File: config.mk
export PLATFORM = ihp-sg13g2
export DESIGN_NAME = mem_access_unit
export DESIGN_NICKNAME = d
export VERILOG_FILES = /design/src/rtl/mem_access_unit.sv
export SDC_FILE = /design/constraint.sdc
export NUM_CORES = 1
export LEC_CHECK = 0
export BUFFER_PORTS_ARGS = -buffer_cell sg13g2_buf_4
export CAP_MARGIN = 40
export CORE_ASPECT_RATIO = 0.5
export CORE_MARGIN = 20
export CORE_UTILIZATION = 38
export DETAILED_ROUTE_END_ITERATION = 7
export HOLD_SLACK_MARGIN = 0.15
export PLACE_DENSITY_LB_ADDON = 0.05
export REMOVE_ABC_BUFFERS = 1
export SYNTH_ARGS = -nofsm -noshare
export SYNTH_HDL_FRONTEND = slang
export SYNTH_SLANG_ARGS = --single-unit
File: constraint.sdc
create_clock -name clk -period 1.67 [get_ports clk]
set_input_delay 0.0835 -clock clk [delete_from_list [all_inputs] [get_ports clk]]
set_output_delay 0.0835 -clock clk [all_outputs]
set_load 0.01 [all_outputs]
File: src/rtl/mem_access_unit.sv
// Multi-cycle MEM stage: req/ack data-memory access with byte lanes, load extension and timeout.
// Optional MEM_ACCESS_MISALIGN_TRAP_EN: misaligned H/W/D accesses error out without touching dmem.
module mem_access_unit #(
  parameter int XLEN    = 32,
  parameter int TIMEOUT = 15
) (
  input  logic              clk,
  input  logic              rst_n,
  input  logic              in_valid,
  input  logic              in_mem_read,
  input  logic              in_mem_write,
  input  logic [2:0]        in_rwtype,
  input  logic [XLEN-1:0]   in_addr,
  input  logic [XLEN-1:0]   in_wdata,
  input  logic [4:0]        in_rd_addr,
  input  logic              in_reg_write,
  output logic              stall,
  output logic              out_valid,
  output logic [XLEN-1:0]   out_data,
  output logic [4:0]        out_rd_addr,
  output logic              out_reg_write,
  output logic              out_err,
  output logic              dmem_req,
  output logic              dmem_we,
  output logic [XLEN-1:0]   dmem_addr,
  output logic [XLEN/8-1:0] dmem_be,
  output logic [XLEN-1:0]   dmem_wdata,
  input  logic              dmem_ack,
  input  logic [XLEN-1:0]   dmem_rdata
);
  localparam int NB   = XLEN / 8;
  localparam int OFFW = $clog2(NB);
  localparam int CW   = $clog2(TIMEOUT + 1);

  typedef enum logic {S_IDLE, S_REQ} state_t;

  state_t            r_state, w_nxt;
  logic [CW-1:0]     r_cnt;
  logic              r_we, r_uns, r_regw;
  logic [1:0]        r_size;
  logic [XLEN-1:0]   r_eaddr, r_wdata;
  logic [NB-1:0]     r_be;
  logic [4:0]        r_rd;
  logic              r_out_valid, r_out_regw, r_out_err;
  logic [XLEN-1:0]   r_out_data;
  logic [4:0]        r_out_rd;

  logic              w_mem, w_trap, w_start, w_stall, w_to, w_uns, w_sign;
  logic [1:0]        w_size;
  logic [OFFW-1:0]   w_off;
  logic [NB-1:0]     w_bemask, w_be;
  logic [XLEN-1:0]   w_wdata, w_sh, w_lmask, w_load;

  assign w_mem   = in_mem_read | in_mem_write;
  assign w_off   = in_addr[OFFW-1:0];

  // Size 0..3 = B/H/W/D; unsupported encodings fall back to signed W.
  always_comb begin
    w_size = 2'd2;
    w_uns  = 1'b0;
    case (in_rwtype)
      3'b000: w_size = 2'd0;
      3'b001: w_size = 2'd1;
      3'b011: if (XLEN == 64) w_size = 2'd3;
      3'b100: begin w_size = 2'd0; w_uns = 1'b1; end
      3'b101: begin w_size = 2'd1; w_uns = 1'b1; end
      3'b110: if (XLEN == 64) w_uns = 1'b1;
      default: ;
    endcase
  end

  always_comb begin
    case (w_size)
      2'd0:    w_bemask = NB'(1);
      2'd1:    w_bemask = NB'(3);
      2'd2:    w_bemask = NB'(15);
      default: w_bemask = '1;
    endcase
  end

  // Lanes past the word boundary simply shift out.
  assign w_be    = w_bemask << w_off;
  assign w_wdata = in_wdata << {w_off, 3'b000};

`ifdef MEM_ACCESS_MISALIGN_TRAP_EN
  assign w_trap = |(w_off & OFFW'((1 << w_size) - 1));
`else
  assign w_trap = 1'b0;
`endif

  assign w_start = in_valid & w_mem & ~w_trap;

  always_ff @(posedge clk or negedge rst_n) begin
    if (!rst_n) r_state <= S_IDLE;
    else        r_state <= w_nxt;
  end

  always_comb begin
    w_nxt   = r_state;
    w_stall = 1'b0;
    w_to    = 1'b0;
    case (r_state)
      S_IDLE: if (w_start) begin w_stall = 1'b1; w_nxt = S_REQ; end
      S_REQ: begin
        if (dmem_ack) w_nxt = S_IDLE;
        else if (r_cnt == CW'(TIMEOUT - 1)) begin w_to = 1'b1; w_nxt = S_IDLE; end
        else w_stall = 1'b1;
      end
      default: w_nxt = S_IDLE;
    endcase
  end

  // Released on the abort cycle too, so the timed-out instruction is not reissued.
  assign stall = rst_n & w_stall;

  assign w_sh = dmem_rdata >> {r_eaddr[OFFW-1:0], 3'b000};

  always_comb begin
    w_lmask = '1;
    w_sign  = 1'b0;
    case (r_size)
      2'd0:    begin w_lmask = XLEN'(8'hFF);         w_sign = w_sh[7];  end
      2'd1:    begin w_lmask = XLEN'(16'hFFFF);      w_sign = w_sh[15]; end
      2'd2:    begin w_lmask = XLEN'(32'hFFFF_FFFF); w_sign = w_sh[31]; end
      default: ;
    endcase
    w_load = (w_sh & w_lmask) | ((w_sign & ~r_uns) ? ~w_lmask : '0);
  end

  always_ff @(posedge clk or negedge rst_n) begin
    if (!rst_n) begin
      r_cnt <= '0; r_we <= 1'b0; r_uns <= 1'b0; r_regw <= 1'b0; r_size <= '0;
      r_eaddr <= '0; r_wdata <= '0; r_be <= '0; r_rd <= '0;
      r_out_valid <= 1'b0; r_out_regw <= 1'b0; r_out_err <= 1'b0;
      r_out_data <= '0; r_out_rd <= '0;
    end else begin
      r_out_valid <= 1'b0;
      case (r_state)
        S_IDLE: if (in_valid) begin
          if (w_start) begin
            r_cnt <= '0; r_we <= in_mem_write; r_uns <= w_uns; r_size <= w_size;
            r_regw <= in_reg_write; r_eaddr <= in_addr; r_wdata <= w_wdata;
            r_be <= w_be; r_rd <= in_rd_addr;
          end else begin
            r_out_valid <= 1'b1;
            r_out_rd    <= in_rd_addr;
            r_out_err   <= w_mem;
            r_out_regw  <= in_reg_write & ~w_mem;
            r_out_data  <= w_mem ? '0 : in_addr;
          end
        end
        S_REQ: begin
          if (dmem_ack) begin
            r_out_valid <= 1'b1; r_out_rd <= r_rd; r_out_regw <= r_regw; r_out_err <= 1'b0;
            r_out_data  <= r_we ? r_eaddr : w_load;
          end else if (w_to) begin
            r_out_valid <= 1'b1; r_out_rd <= r_rd; r_out_regw <= 1'b0; r_out_err <= 1'b1;
            r_out_data  <= '0;
          end else begin
            r_cnt <= r_cnt + 1'b1;
          end
        end
        default: ;
      endcase
    end
  end

  assign dmem_req      = (r_state == S_REQ);
  assign dmem_we       = r_we;
  assign dmem_addr     = {r_eaddr[XLEN-1:OFFW], {OFFW{1'b0}}};
  assign dmem_be       = r_be;
  assign dmem_wdata    = r_wdata;
  assign out_valid     = r_out_valid;
  assign out_data      = r_out_data;
  assign out_rd_addr   = r_out_rd;
  assign out_reg_write = r_out_regw;
  assign out_err       = r_out_err;
endmodule

== After elaboration in Yosys (flattened, before gate mapping) ==
Cells that the tools add are included.
Storage, ports and cells
  output and inout bits: 111
  flip-flop bits (word level): 123
  input bits: 111
Cells by class
  reductions and logical operators: 9
  mux-type cells: 45
  bitwise operators: 11
  add/subtract/negate cells: 1
  equality and inequality tests: 13
  shift operators: 3
Operator list (number)
  $mux 32: 7
  $pmux 32 s2: 2
  $and 32x32->32: 1
  $not 32->32: 1
  $or 32x32->32: 1
  $shl 32x5->32: 1
  $shr 32x5->32: 1
  $mux 5: 4
  $mux 1: 19
  $mux 4: 4
  $pmux 4 s2: 2
  $ne 2x2->1 const B: 5
  $pmux 5 s2: 1
  $pmux 1 s2: 4
  $eq 3x3->1 const B: 2
  $reduce_and 3->1: 2
  $reduce_or 2->1: 3
  $add 4x1->4 const B: 1
  $and 1x1->1: 4
  $eq 2x1->1 const B: 2
  $eq 4x4->1 const B: 1
  $logic_not 2->1: 2
  $pmux 2 s2: 1
  $reduce_and 4->1: 1
  8 further kinds: 10

== Longest topological paths before layout ==
Gate-level depths: netlist (run 1).
  word-level depth: 8
  gate-level depth with buffers: 9
  mapped depth without buffers: 6

== Worst setup path before layout (run 1) ==
No wires, ideal clock.
  path type: register to register
  start: reg r_eaddr[0]
  end: reg r_out_data[22] (netlist: out_data[22])
  slack: 0.502 ns
  cell stages (with the launch flop): 8
  path buffers: 2
  arrival time: 1.030 ns
  period minus slack after synthesis: 1.168 ns
  path through: dfrbpq_1 -> buf_16 -> mux4_1 -> inv_2 -> a221oi_1 -> nor2_2 -> buf_8 -> a221oi_1
Between the ends
  longest elaborated chain between the ends: 8
RTL lines
  from (decl): line 41  | logic [XLEN-1:0] r_eaddr, r_wdata;
  from (signal assigned): line 142  | r_regw <= in_reg_write; r_eaddr <= in_addr; r_wdata <= w_wdata;
  $shr 32x5->32 (*): line 116  | assign w_sh = dmem_rdata >> {r_eaddr[OFFW-1:0], 3'b000};
  $pmux 1 s3: line 121  | case (r_size)
  $and 1x1->1: line 127  | w_load = (w_sh & w_lmask) | ((w_sign & ~r_uns) ? ~w_lmask : '0);
  $mux 32: line 127
  $or 32x32->32 (*): line 127
  $mux 32 (*): line 155  | r_out_data <= r_we ? r_eaddr : w_load;
  $mux 32 (*): line 153  | if (dmem_ack) begin
  $pmux 32 s2 (*): line 138  | case (r_state)
  to (signal assigned): line 149  | r_out_data <= w_mem ? '0 : in_addr;
  to (signal assigned): line 155
  to (decl): line 45  | logic [XLEN-1:0] r_out_data;
Every way passes the cells marked *; elsewhere a longest branch is shown, timed or not.
A chain may end at the register's enable or synchronous reset.

== Worst setup path after layout (run 1) ==
  start: reg r_state (netlist: dmem_req)
  end: reg r_uns
Between the ends
  longest elaborated chain between the ends: 2
RTL lines
  from (decl): line 37  | state_t r_state, w_nxt;
  from (signal assigned): line 95  | else r_state <= w_nxt;
  $not 1->1 (no source line)
  $reduce_and 3->1 (no source line)
  to (signal assigned): line 132  | r_cnt <= '0; r_we <= 1'b0; r_uns <= 1'b0; r_regw <= 1'b0; r_size <= '0;
  to (signal assigned): line 141  | r_cnt <= '0; r_we <= in_mem_write; r_uns <= w_uns; r_size <= w_size;
  to (decl): line 39  | logic r_we, r_uns, r_regw;
Every way passes these cells.

==> reports/results.txt, run 1 <==
status = finished with violations
failing checks = max-fanout violations
relative slew slack = 81.87%
RSZ-0062 raised after global routing = false
Metal4 routed WL = 421 um
Fmax = 640.1 MHz
Critical Path RT = 1.90 ns
Buffers on Ports = 219
antenna viol nets, final = 0
final hold vios = 0
FP Rows = 32
vias in the first global route = 6,830
crit path max-delay cell type = dlygate4sd3_1
VDD IR max = 12.30 mV
routed wl Metal3 = 13,050 um
Diodes inserted = 0
min cycle time layout = 1.562 ns
Synth top area share = 50.33%
initial core utilization = 39.51%
Nets = 1,179
max-cap violations = 0
RD Place Congestion = 0.5298
Avg Cell Area, Syn = 17.90 um2
clock-pin slew on the worst setup and hold paths = 0.02 ns
Cell Chain, Critical Path = nor2b_1 > nor2b_2 > buf_1 > buf_2 > nand3b_1 > dlygate4sd3_1 > o21ai_1
WL/cell = 31.39 um
DRT iter0 DRCs = 324
wl on Metal2 = 20,160 um
placed wire-length estimate = 26,090 um
post-synth top area cell = dfrbpq_1
TritonCTS Buffers = 49
Hold WC Path Type = input port to register
Distinct cells, synth = 32
all-layer global routing usage = 9.194%
First-pass DRT Iterations = 4
Die ar. = 0.04817 mm2
leakage = 918.6 nW
# H-tree levels = 5
Area growth syn-to-layout = 54.92%
Worst Path Max Fanout = 8
core footprint = 0.03031 mm2
most common cell after layout, fill and taps aside = buf_4
largest net degree at the start of global routing = 17
Worst-Margin Slew = 0.4547 ns
Worst Setup Path Type = register to register
Clock Latency Late Sink = 0.37 ns
Worst Path Buf+Inv = 3
commonest cells after routing, fill and taps aside = 219 x buf_4, 123 x dfrbpq_1, 115 x dlygate4sd3_1
dpl ws = 0.2288 ns
clk buf depth = 3
CTS Sinks = 123
Vias = 6,293
Syn Std Cell Area = 0.01197 mm2
initial antenna violation count = 0
nature of the critical path endpoint = register
fillers = 1,545
YS warnings = 1
power per cell area = 645.5 mW/mm2
placed inst area = 0.01513 mm2
layout cell share with drive strength beyond 1 = 26.89%
WL final = 33,620 um
Post-route DRC = 0
die width = 291.0 um
CTS tree = built
Mapped Cells = 669
Seq/Total Area, Yosys = 50.33%
Yosys reg bits = 123
drt via density = 5.876
total grt overflow = 0
Final WS setup = 0.1077 ns
CP peak stage delay = 0.40 ns
crit share post-route = 93.55%
Worst path top cell family by delay = buffers and inverters
max-fanout violation count = 1
Slew Viols, Final = 0
CP Launch Type = register
Design Area, Final = 0.01855 mm2
Final Setup Violations = 0
clk_skew = 0.008605 ns
CP arrival = 1.79 ns
root buf cell = buf_8
# Taps = 0
top cells by area, synth = dfrbpq_1 50%, mux2_1 13%, a221oi_1 5.7%, o21ai_1 3.9%, buf_1 3.9%
Die Ht = 165.5 um
first-pass GRT wire length = 50,830 um
io pins = 222
-- cells by family after synthesis --
kind of cell / Yosys count / share of synthesized area, %
AOI/OAI and AO/OA: 176 / 16.34
and+or+nand+nor: 165 / 11.49
DFF: 123 / 50.33
buffers and inverters: 111 / 7.608
muxes: 90 / 13.81
xor gates and xnor gates: 3 / 0.3637
other: 1 / 0.06062
-- worst register-to-register path, delay by kind of cell, from the launching register on --
kind            cells  stage delay [ns]
buf+inv             3             0.78
flops               1             0.18
simple gates        3             0.43
compound gates      1             0.04
-- worst paths after layout --
path / startpoint / end / slack [ns] / cells past startpoint
max: dmem_req / r_uns / 0.11 / 7
max reg2reg: dmem_req / r_uns / 0.11 / 7
max in group asynchronous: rst_n / out_data[15] / 0.79 / 4
min reg2reg: dmem_be[3] / dmem_be[3] / 0.28 / 2
min: dmem_rdata[8] / out_data[0] / 0.17 / 5
min in group asynchronous: rst_n / r_eaddr[8] / 0.46 / 3
-- Yosys cell counts --
master / instances
nor4_1: 6
inv_2: 2
buf_2: 14
a22oi_1: 36
a21o_1: 11
mux2_1: 89
mux4_1: 1
or2_1: 2
and2_1: 5
o21ai_1: 52
buf_1: 64
tielo: 1
buf_4: 6
nor2b_2: 3
nand2_1: 48
xor2_1: 3
nor2_2: 1
nand3_1: 10
nor2_1: 40
dfrbpq_1: 123
buf_8: 2
nand3b_1: 1
nor3_2: 1
nand2b_1: 21
inv_4: 1
nor3_1: 12
inv_1: 21
or3_1: 1
buf_16: 1
a21oi_1: 30
nor2b_1: 14
a221oi_1: 47
-- area by class of cell --
cell class / count / area [um2] / area share (%)
Clock buffer: 49 / 1504 / 8.109
Tie cell: 2 / 14.52 / 0.07825
Clock inverter: 5 / 27.22 / 0.1467
Inverter: 24 / 139.7 / 0.7532
Multi-Input combinational cell: 434 / 5035 / 27.14
Timing Repair Buffer: 434 / 5802 / 31.28
Sequential cell: 123 / 6026 / 32.49
-- per-stage QoR --
| step | power (mW) | std cells | util (%) | hold WS, ns | setup TNS (ns) |
|---|---|---|---|---|---|
| after CTS | 12.03 | 1071 | 61.17 | 0.1543 | 0 |
| after global routing | 12.44 | 1071 | 61.20 | 0.1698 | 0 |
| final | 11.97 | 1071 | 61.20 | 0.1671 | 0 |
| after global placement | 7.782 | 902 | 49.92 | 0.2562 | 0 |
| after floorplan | 6.314 | 583 | - | 0.1791 | -58.72 |
| after detailed placement | 7.803 | 902 | 49.92 | 0.2574 | 0 |
-- registers in the layout, summed over array words and instances (netlist names) --
register,cells
out_rd_addr,5
dmem_req,1
out_err,1
out_data,32
dmem_be,4
r_cnt,4
r_regw,1
r_size,2
dmem_wdata,32
dmem_we,1
r_eaddr,32
out_reg_write,1
out_valid,1
r_uns,1
r_rd,5
-- routing by layer --
metal   up-vias  track usage [%]  share of wire [%]
Metal1     3284                -                  -
Metal5        -                0                  0
Metal2     2921            25.25                 60
Metal4        0                0                1.3
Metal3       88            13.12                 39
-- repair_timing --
action,in CTS,in global routing
endpoints found under the setup margin,0,4
gates resized for setup,0,3
endpoints found under the hold margin,133,0
hold buffers,115,0
setup buffers,0,0
-- power breakdown --
part / internal, mW / switching (mW)
Combinational: 1.54 / 1.16
Clock: 2.84 / 1.16
Sequential: 4.93 / 0.345
Total: 9.31 / 2.66
(Power assumes the default switching activity.)
==> inputs of run 2 (changes only) <==
==> constraint.sdc (replaced) <==
create_clock -name clk -period 1.45 [get_ports clk]
set_input_delay 0.0725 -clock clk [delete_from_list [all_inputs] [get_ports clk]]
set_output_delay 0.0725 -clock clk [all_outputs]
set_load 0.01 [all_outputs]
==> reports/results.txt, run 2 (same netlist as run 1, synthesis figures left out) <==
total grt overflow = 0
Final Setup Violations = 0
Post-route DRC = 0
setup_tns = 0 ns
FP Rows = 32
Critical Path RT = 1.68 ns
Sw Pwr = 3.050 mW
Cell Chain, Critical Path = buf_1 > mux2_1 > dlygate4sd3_1 > a221oi_1 > o21ai_1
Nets = 1,186
Fmax = 725.5 MHz
initial core utilization = 39.51%
drt via density = 5.881
failing checks = max-fanout violations
CTS tree = built
Worst Path Max Fanout = 6
Die ar. = 0.04817 mm2
io pins = 222
Diodes inserted = 0
CP arrival = 1.61 ns
P_int = 10.74 mW
Die Ht = 165.5 um
# Taps = 0
crit share post-route = 95.07%
layout cell share with drive strength beyond 1 = 28.20%
max-cap violations = 0
final hold vios = 0
commonest cells after routing, fill and taps aside = 224 x buf_4, 123 x dfrbpq_1, 113 x dlygate4sd3_1
power per cell area = 739.6 mW/mm2
Area growth syn-to-layout = 55.78%
placed wire-length estimate = 26,110 um
max-fanout violation count = 1
Switching Share = 22.11%
core footprint = 0.03031 mm2
largest net degree at the start of global routing = 17
all-layer global routing usage = 9.230%
CTS Sinks = 123
die width = 291.0 um
Metal4 routed WL = 614 um
Buffers on Ports = 219
Worst Setup Path Type = register to register
status = finished with violations
Hold WC Path Type = input port to register
WL final = 33,990 um
Comb pwr share = 22.6%
DRT iter0 DRCs = 326
Vias = 6,340
WL/cell = 31.53 um
first-pass GRT wire length = 50,800 um
wl on Metal2 = 20,090 um
nature of the critical path endpoint = register
area of the multi-input gates = 0.005037 mm2
clock-pin slew on the worst setup and hold paths = 0.03 ns
leakage = 911.0 nW
Worst-Margin Slew = 0.4362 ns
RSZ-0062 raised after global routing = false
initial antenna violation count = 0
# H-tree levels = 5
VDD IR max = 12.14 mV
most common cell after layout, fill and taps aside = buf_4
CP Launch Type = register
First-pass DRT Iterations = 4
relative slew slack = 82.60%
min cycle time layout = 1.378 ns
Sequential Power Share = 44.0%
root buf cell = buf_8
TritonCTS Buffers = 49
Sequential Area = 0.006026 mm2
routed wl Metal3 = 13,230 um
clk_skew = 0.008006 ns
clk buf depth = 3
Tot Pwr = 13.80 mW
CP peak stage delay = 0.38 ns
fillers = 1,542
RD Place Congestion = 0.5269
antenna viol nets, final = 0
crit path max-delay cell type = dlygate4sd3_1
Hold Worst Slack = 0.2072 ns
Clock Power Share = 33.4%
Slew Viols, Final = 0
vias in the first global route = 6,856
Clock Latency Late Sink = 0.36 ns
## run 2: changes by cell type in the layout (fill, tap and decap cells not counted), sizes merged
cell | before | now
dlygate4sd3 | 115 | 113
buf | 368 | 377
## run 2: metal layers
layer / GRT usage (%) / part of all wire [%] / vias to the layer above
Metal2: 25.29 / 59 / 2933
Metal5: 0 / 0.16 / -
Metal1: - / - / 3298
Metal4: 0 / 1.8 / 2
Metal3: 13.22 / 39 / 107
## run 2: power by group through the flow
stage	logic, mW	registers [mW]	clock network (mW)
after floorplan	1.10	6.17	0
after global placement	2.90	6.11	0
after detailed placement	2.91	6.11	0
after CTS	3.15	6.08	4.64
after global routing	3.37	6.15	4.81
final	3.12	6.07	4.60
## run 2: timing repair
item	4_1_cts	5_1_grt
setup buffers	0	0
gates resized for setup	2	6
pin swaps	0	0
setup endpoints to repair	1	8
hold endpoints to repair	132	2
hold buffers	112	1
## run 2: worst paths after layout
| path | startpoint | to | slack, ns | cells past startpoint |
|---|---|---|---|---|
| max | r_eaddr[0] | out_data[8] | 0.07 | 5 |
| min | dmem_rdata[15] | out_data[15] | 0.21 | 6 |
| max reg2reg | r_eaddr[0] | out_data[8] | 0.07 | 5 |
| min reg2reg | out_rd_addr[0] | out_rd_addr[0] | 0.29 | 2 |
| max in group asynchronous | rst_n | out_data[17] | 0.62 | 4 |
| min in group asynchronous | rst_n | dmem_wdata[28] | 0.33 | 2 |
## run 2: critical path: cells and delay by family, from the launching register on
kind | cells | cell delay [ns]
buf+inv | 2 | 0.56
compound gates | 2 | 0.26
flops | 1 | 0.25
mux | 1 | 0.18
## run 2: cell type report
| type | instances | share of cell area, % |
|---|---|---|
| Multi-Input combinational cell | 434 | 27.00 |
| Clock inverter | 5 | 0.1459 |
| Timing Repair Buffer | 441 | 31.65 |
| Inverter | 24 | 0.7490 |
| Sequential cell | 123 | 32.31 |
| Clock buffer | 49 | 8.064 |
| Tie cell | 2 | 0.07782 |
## run 2: stage by stage
step           cells  instance area [um2]  utilization [%]  worst slack, ns
5_1_grt         1078                18650            61.54         0.001731
3_5_place_dp     911                15250            50.33          0.03917
2_1_floorplan    583                11210                -           -1.561
3_3_place_gp     911                15250            50.33          0.05394
4_1_cts         1077                18620            61.44          0.01409
6_report        1078                18650            61.54          0.07155
==> inputs of run 3 (changes only) <==
==> constraint.sdc (replaced) <==
create_clock -name clk -period 1.34 [get_ports clk]
set_input_delay 0.067 -clock clk [delete_from_list [all_inputs] [get_ports clk]]
set_output_delay 0.067 -clock clk [all_outputs]
set_load 0.01 [all_outputs]
==> reports/results.txt, run 3 (same netlist as run 1, synthesis figures left out) <==
Non-Filler Instances = 1,088
# Taps = 0
Post-route DRC = 0
Worst Setup Path Type = register to primary output
max-fanout violation count = 1
Fmax = 769.8 MHz
max-cap violations = 0
total grt overflow = 0
Die ar. = 0.04817 mm2
core footprint = 0.03031 mm2
Clock Power Share = 33.3%
FP Rows = 32
Critical Path RT = 1.27 ns
CP arrival = 1.23 ns
Sw Pwr = 3.299 mW
power per cell area = 795.0 mW/mm2
hold wc startpoint = dmem_rdata[4]
root buf cell = buf_8
initial antenna violation count = 0
Inst Count DP = 917
most common cell after layout, fill and taps aside = buf_4
Worst Path Max Fanout = 7
antenna viol nets, final = 0
WL/cell = 31.12 um
RD Place Congestion = 0.5268
vias in the first global route = 6,844
fillers = 1,508
Vias = 6,346
leakage = 912.0 nW
# H-tree levels = 5
relative slew slack = 86.37%
DRT iter0 DRCs = 392
Diodes inserted = 0
clk buf depth = 3
CTS tree = built
Worst-Margin Slew = 0.3418 ns
First-pass DRT Iterations = 5
commonest cells after routing, fill and taps aside = 227 x buf_4, 121 x dfrbpq_1, 110 x dlygate4sd3_1
Final Setup Violations = 0
drt via density = 5.833
Hold WC Path Type = input port to register
status = finished with violations
Hold Path Cell Cnt = 6
Die Ht = 165.5 um
WL final = 33,860 um
Comb pwr share = 22.9%
worst r2r src = dmem_req
Sequential Power Share = 43.8%
Switching Share = 22.03%
Buffers on Ports = 219
clock-pin slew on the worst setup and hold paths = 0.03 ns
initial core utilization = 39.51%
largest net degree at the start of global routing = 17
Slew Viols, Final = 0
final hold vios = 0
Nets = 1,196
Crit. Startpoint = dmem_req
nature of the critical path endpoint = primary output
Hold Worst Slack = 0.2142 ns
crit share post-route = 96.94%
worst reg-to-reg path cell count = 7
io pins = 222
TritonCTS Buffers = 49
placed wire-length estimate = 25,940 um
min cycle time layout = 1.299 ns
P_int = 11.67 mW
RSZ-0062 raised after global routing = true
clk_skew = 0.01202 ns
Clock Latency Late Sink = 0.37 ns
Area growth syn-to-layout = 57.31%
all-layer global routing usage = 9.095%
failing checks = max-fanout violations
CTS Sinks = 123
layout cell share with drive strength beyond 1 = 28.95%
VDD IR max = 10.93 mV
die width = 291.0 um
first-pass GRT wire length = 49,980 um
CP Launch Type = register
## run 3: cell count changes in the layout (fill, tap and decap cells not counted)
| cell | change |
|---|---|
| buf_1 | +5 |
| buf_2 | -2 |
| buf_4 | +3 |
| buf_8 | +7 |
| dfrbpq_1 | -2 |
| dfrbpq_2 | +2 |
| dlygate4sd3_1 | -3 |
| or3_1 | -1 |
| or3_2 | +1 |
## run 3: area by class of cell
class,instances,area [um2],share of cell area [%]
clock inverter,5,27.22,0.1445
tie,2,14.52,0.07706
inverter,24,139.7,0.7417
clock buffer,49,1504,7.986
sequential,123,6029,32.01
timing repair buffer,451,6082,32.29
multi-input combinational,434,5039,26.75
## run 3: repair_timing
| item | in CTS | in global routing |
|---|---|---|
| endpoints found under the setup margin | 2 | 27 |
| gates resized for setup | 5 | 5 |
| pin swaps | 0 | 2 |
| hold buffers | 110 | 0 |
| hold endpoints to repair | 140 | 0 |
| setup buffers | 1 | 6 |
## run 3: path summary, 6_finish.rpt
check / endpoint / slack, ns
setup / recovery: stall / 0.04
hold / removal: out_data[4] / 0.21
setup reg to reg: r_uns / 0.08
hold reg to reg: out_rd_addr[0] / 0.28
max in group asynchronous: dmem_wdata[29] / 0.57
min in group asynchronous: r_rd[2] / 0.44
## run 3: routing by layer
metal	part of all wire (%)	GRT usage, %	vias to the layer above	wire [um]
Metal3	38	12.62	120	12700
Metal1	-	-	3330	-
Metal4	2.1	0	6	699
Metal5	0.062	0	-	21
Metal2	60	25.46	2890	20430
## run 3: power groups by stage
stage | logic, mW | clock network [mW] | registers (mW)
finish | 3.43 | 4.99 | 6.56
global route | 3.71 | 5.22 | 6.65
CTS | 3.46 | 5.03 | 6.57
detailed placement | 3.22 | 0 | 6.60
global placement | 3.21 | 0 | 6.59
floorplan | 1.20 | 0 | 6.67
## run 3: critical path, stage by stage, from the launching register on
cell,delay (ns)
dfrbpq_2,0.22
nor2b_2,0.09
nor2b_2,0.17
buf_8,0.11
or2_1,0.10
and2_1,0.10
buf_4,0.09
## run 3: through the flow
step	setup slack, ns	instance area, um2	utilization (%)	TNS, ns	power [mW]
final	0.04094	18840	62.15	0	14.97
after floorplan	-1.671	11210	-	-92.71	7.869
after global routing	-0.01306	18840	62.15	-0.01306	15.58
after detailed placement	0.003731	15420	50.89	0	9.823
after CTS	0.002286	18780	61.97	0	15.06
after global placement	0.09112	15420	50.89	0	9.804
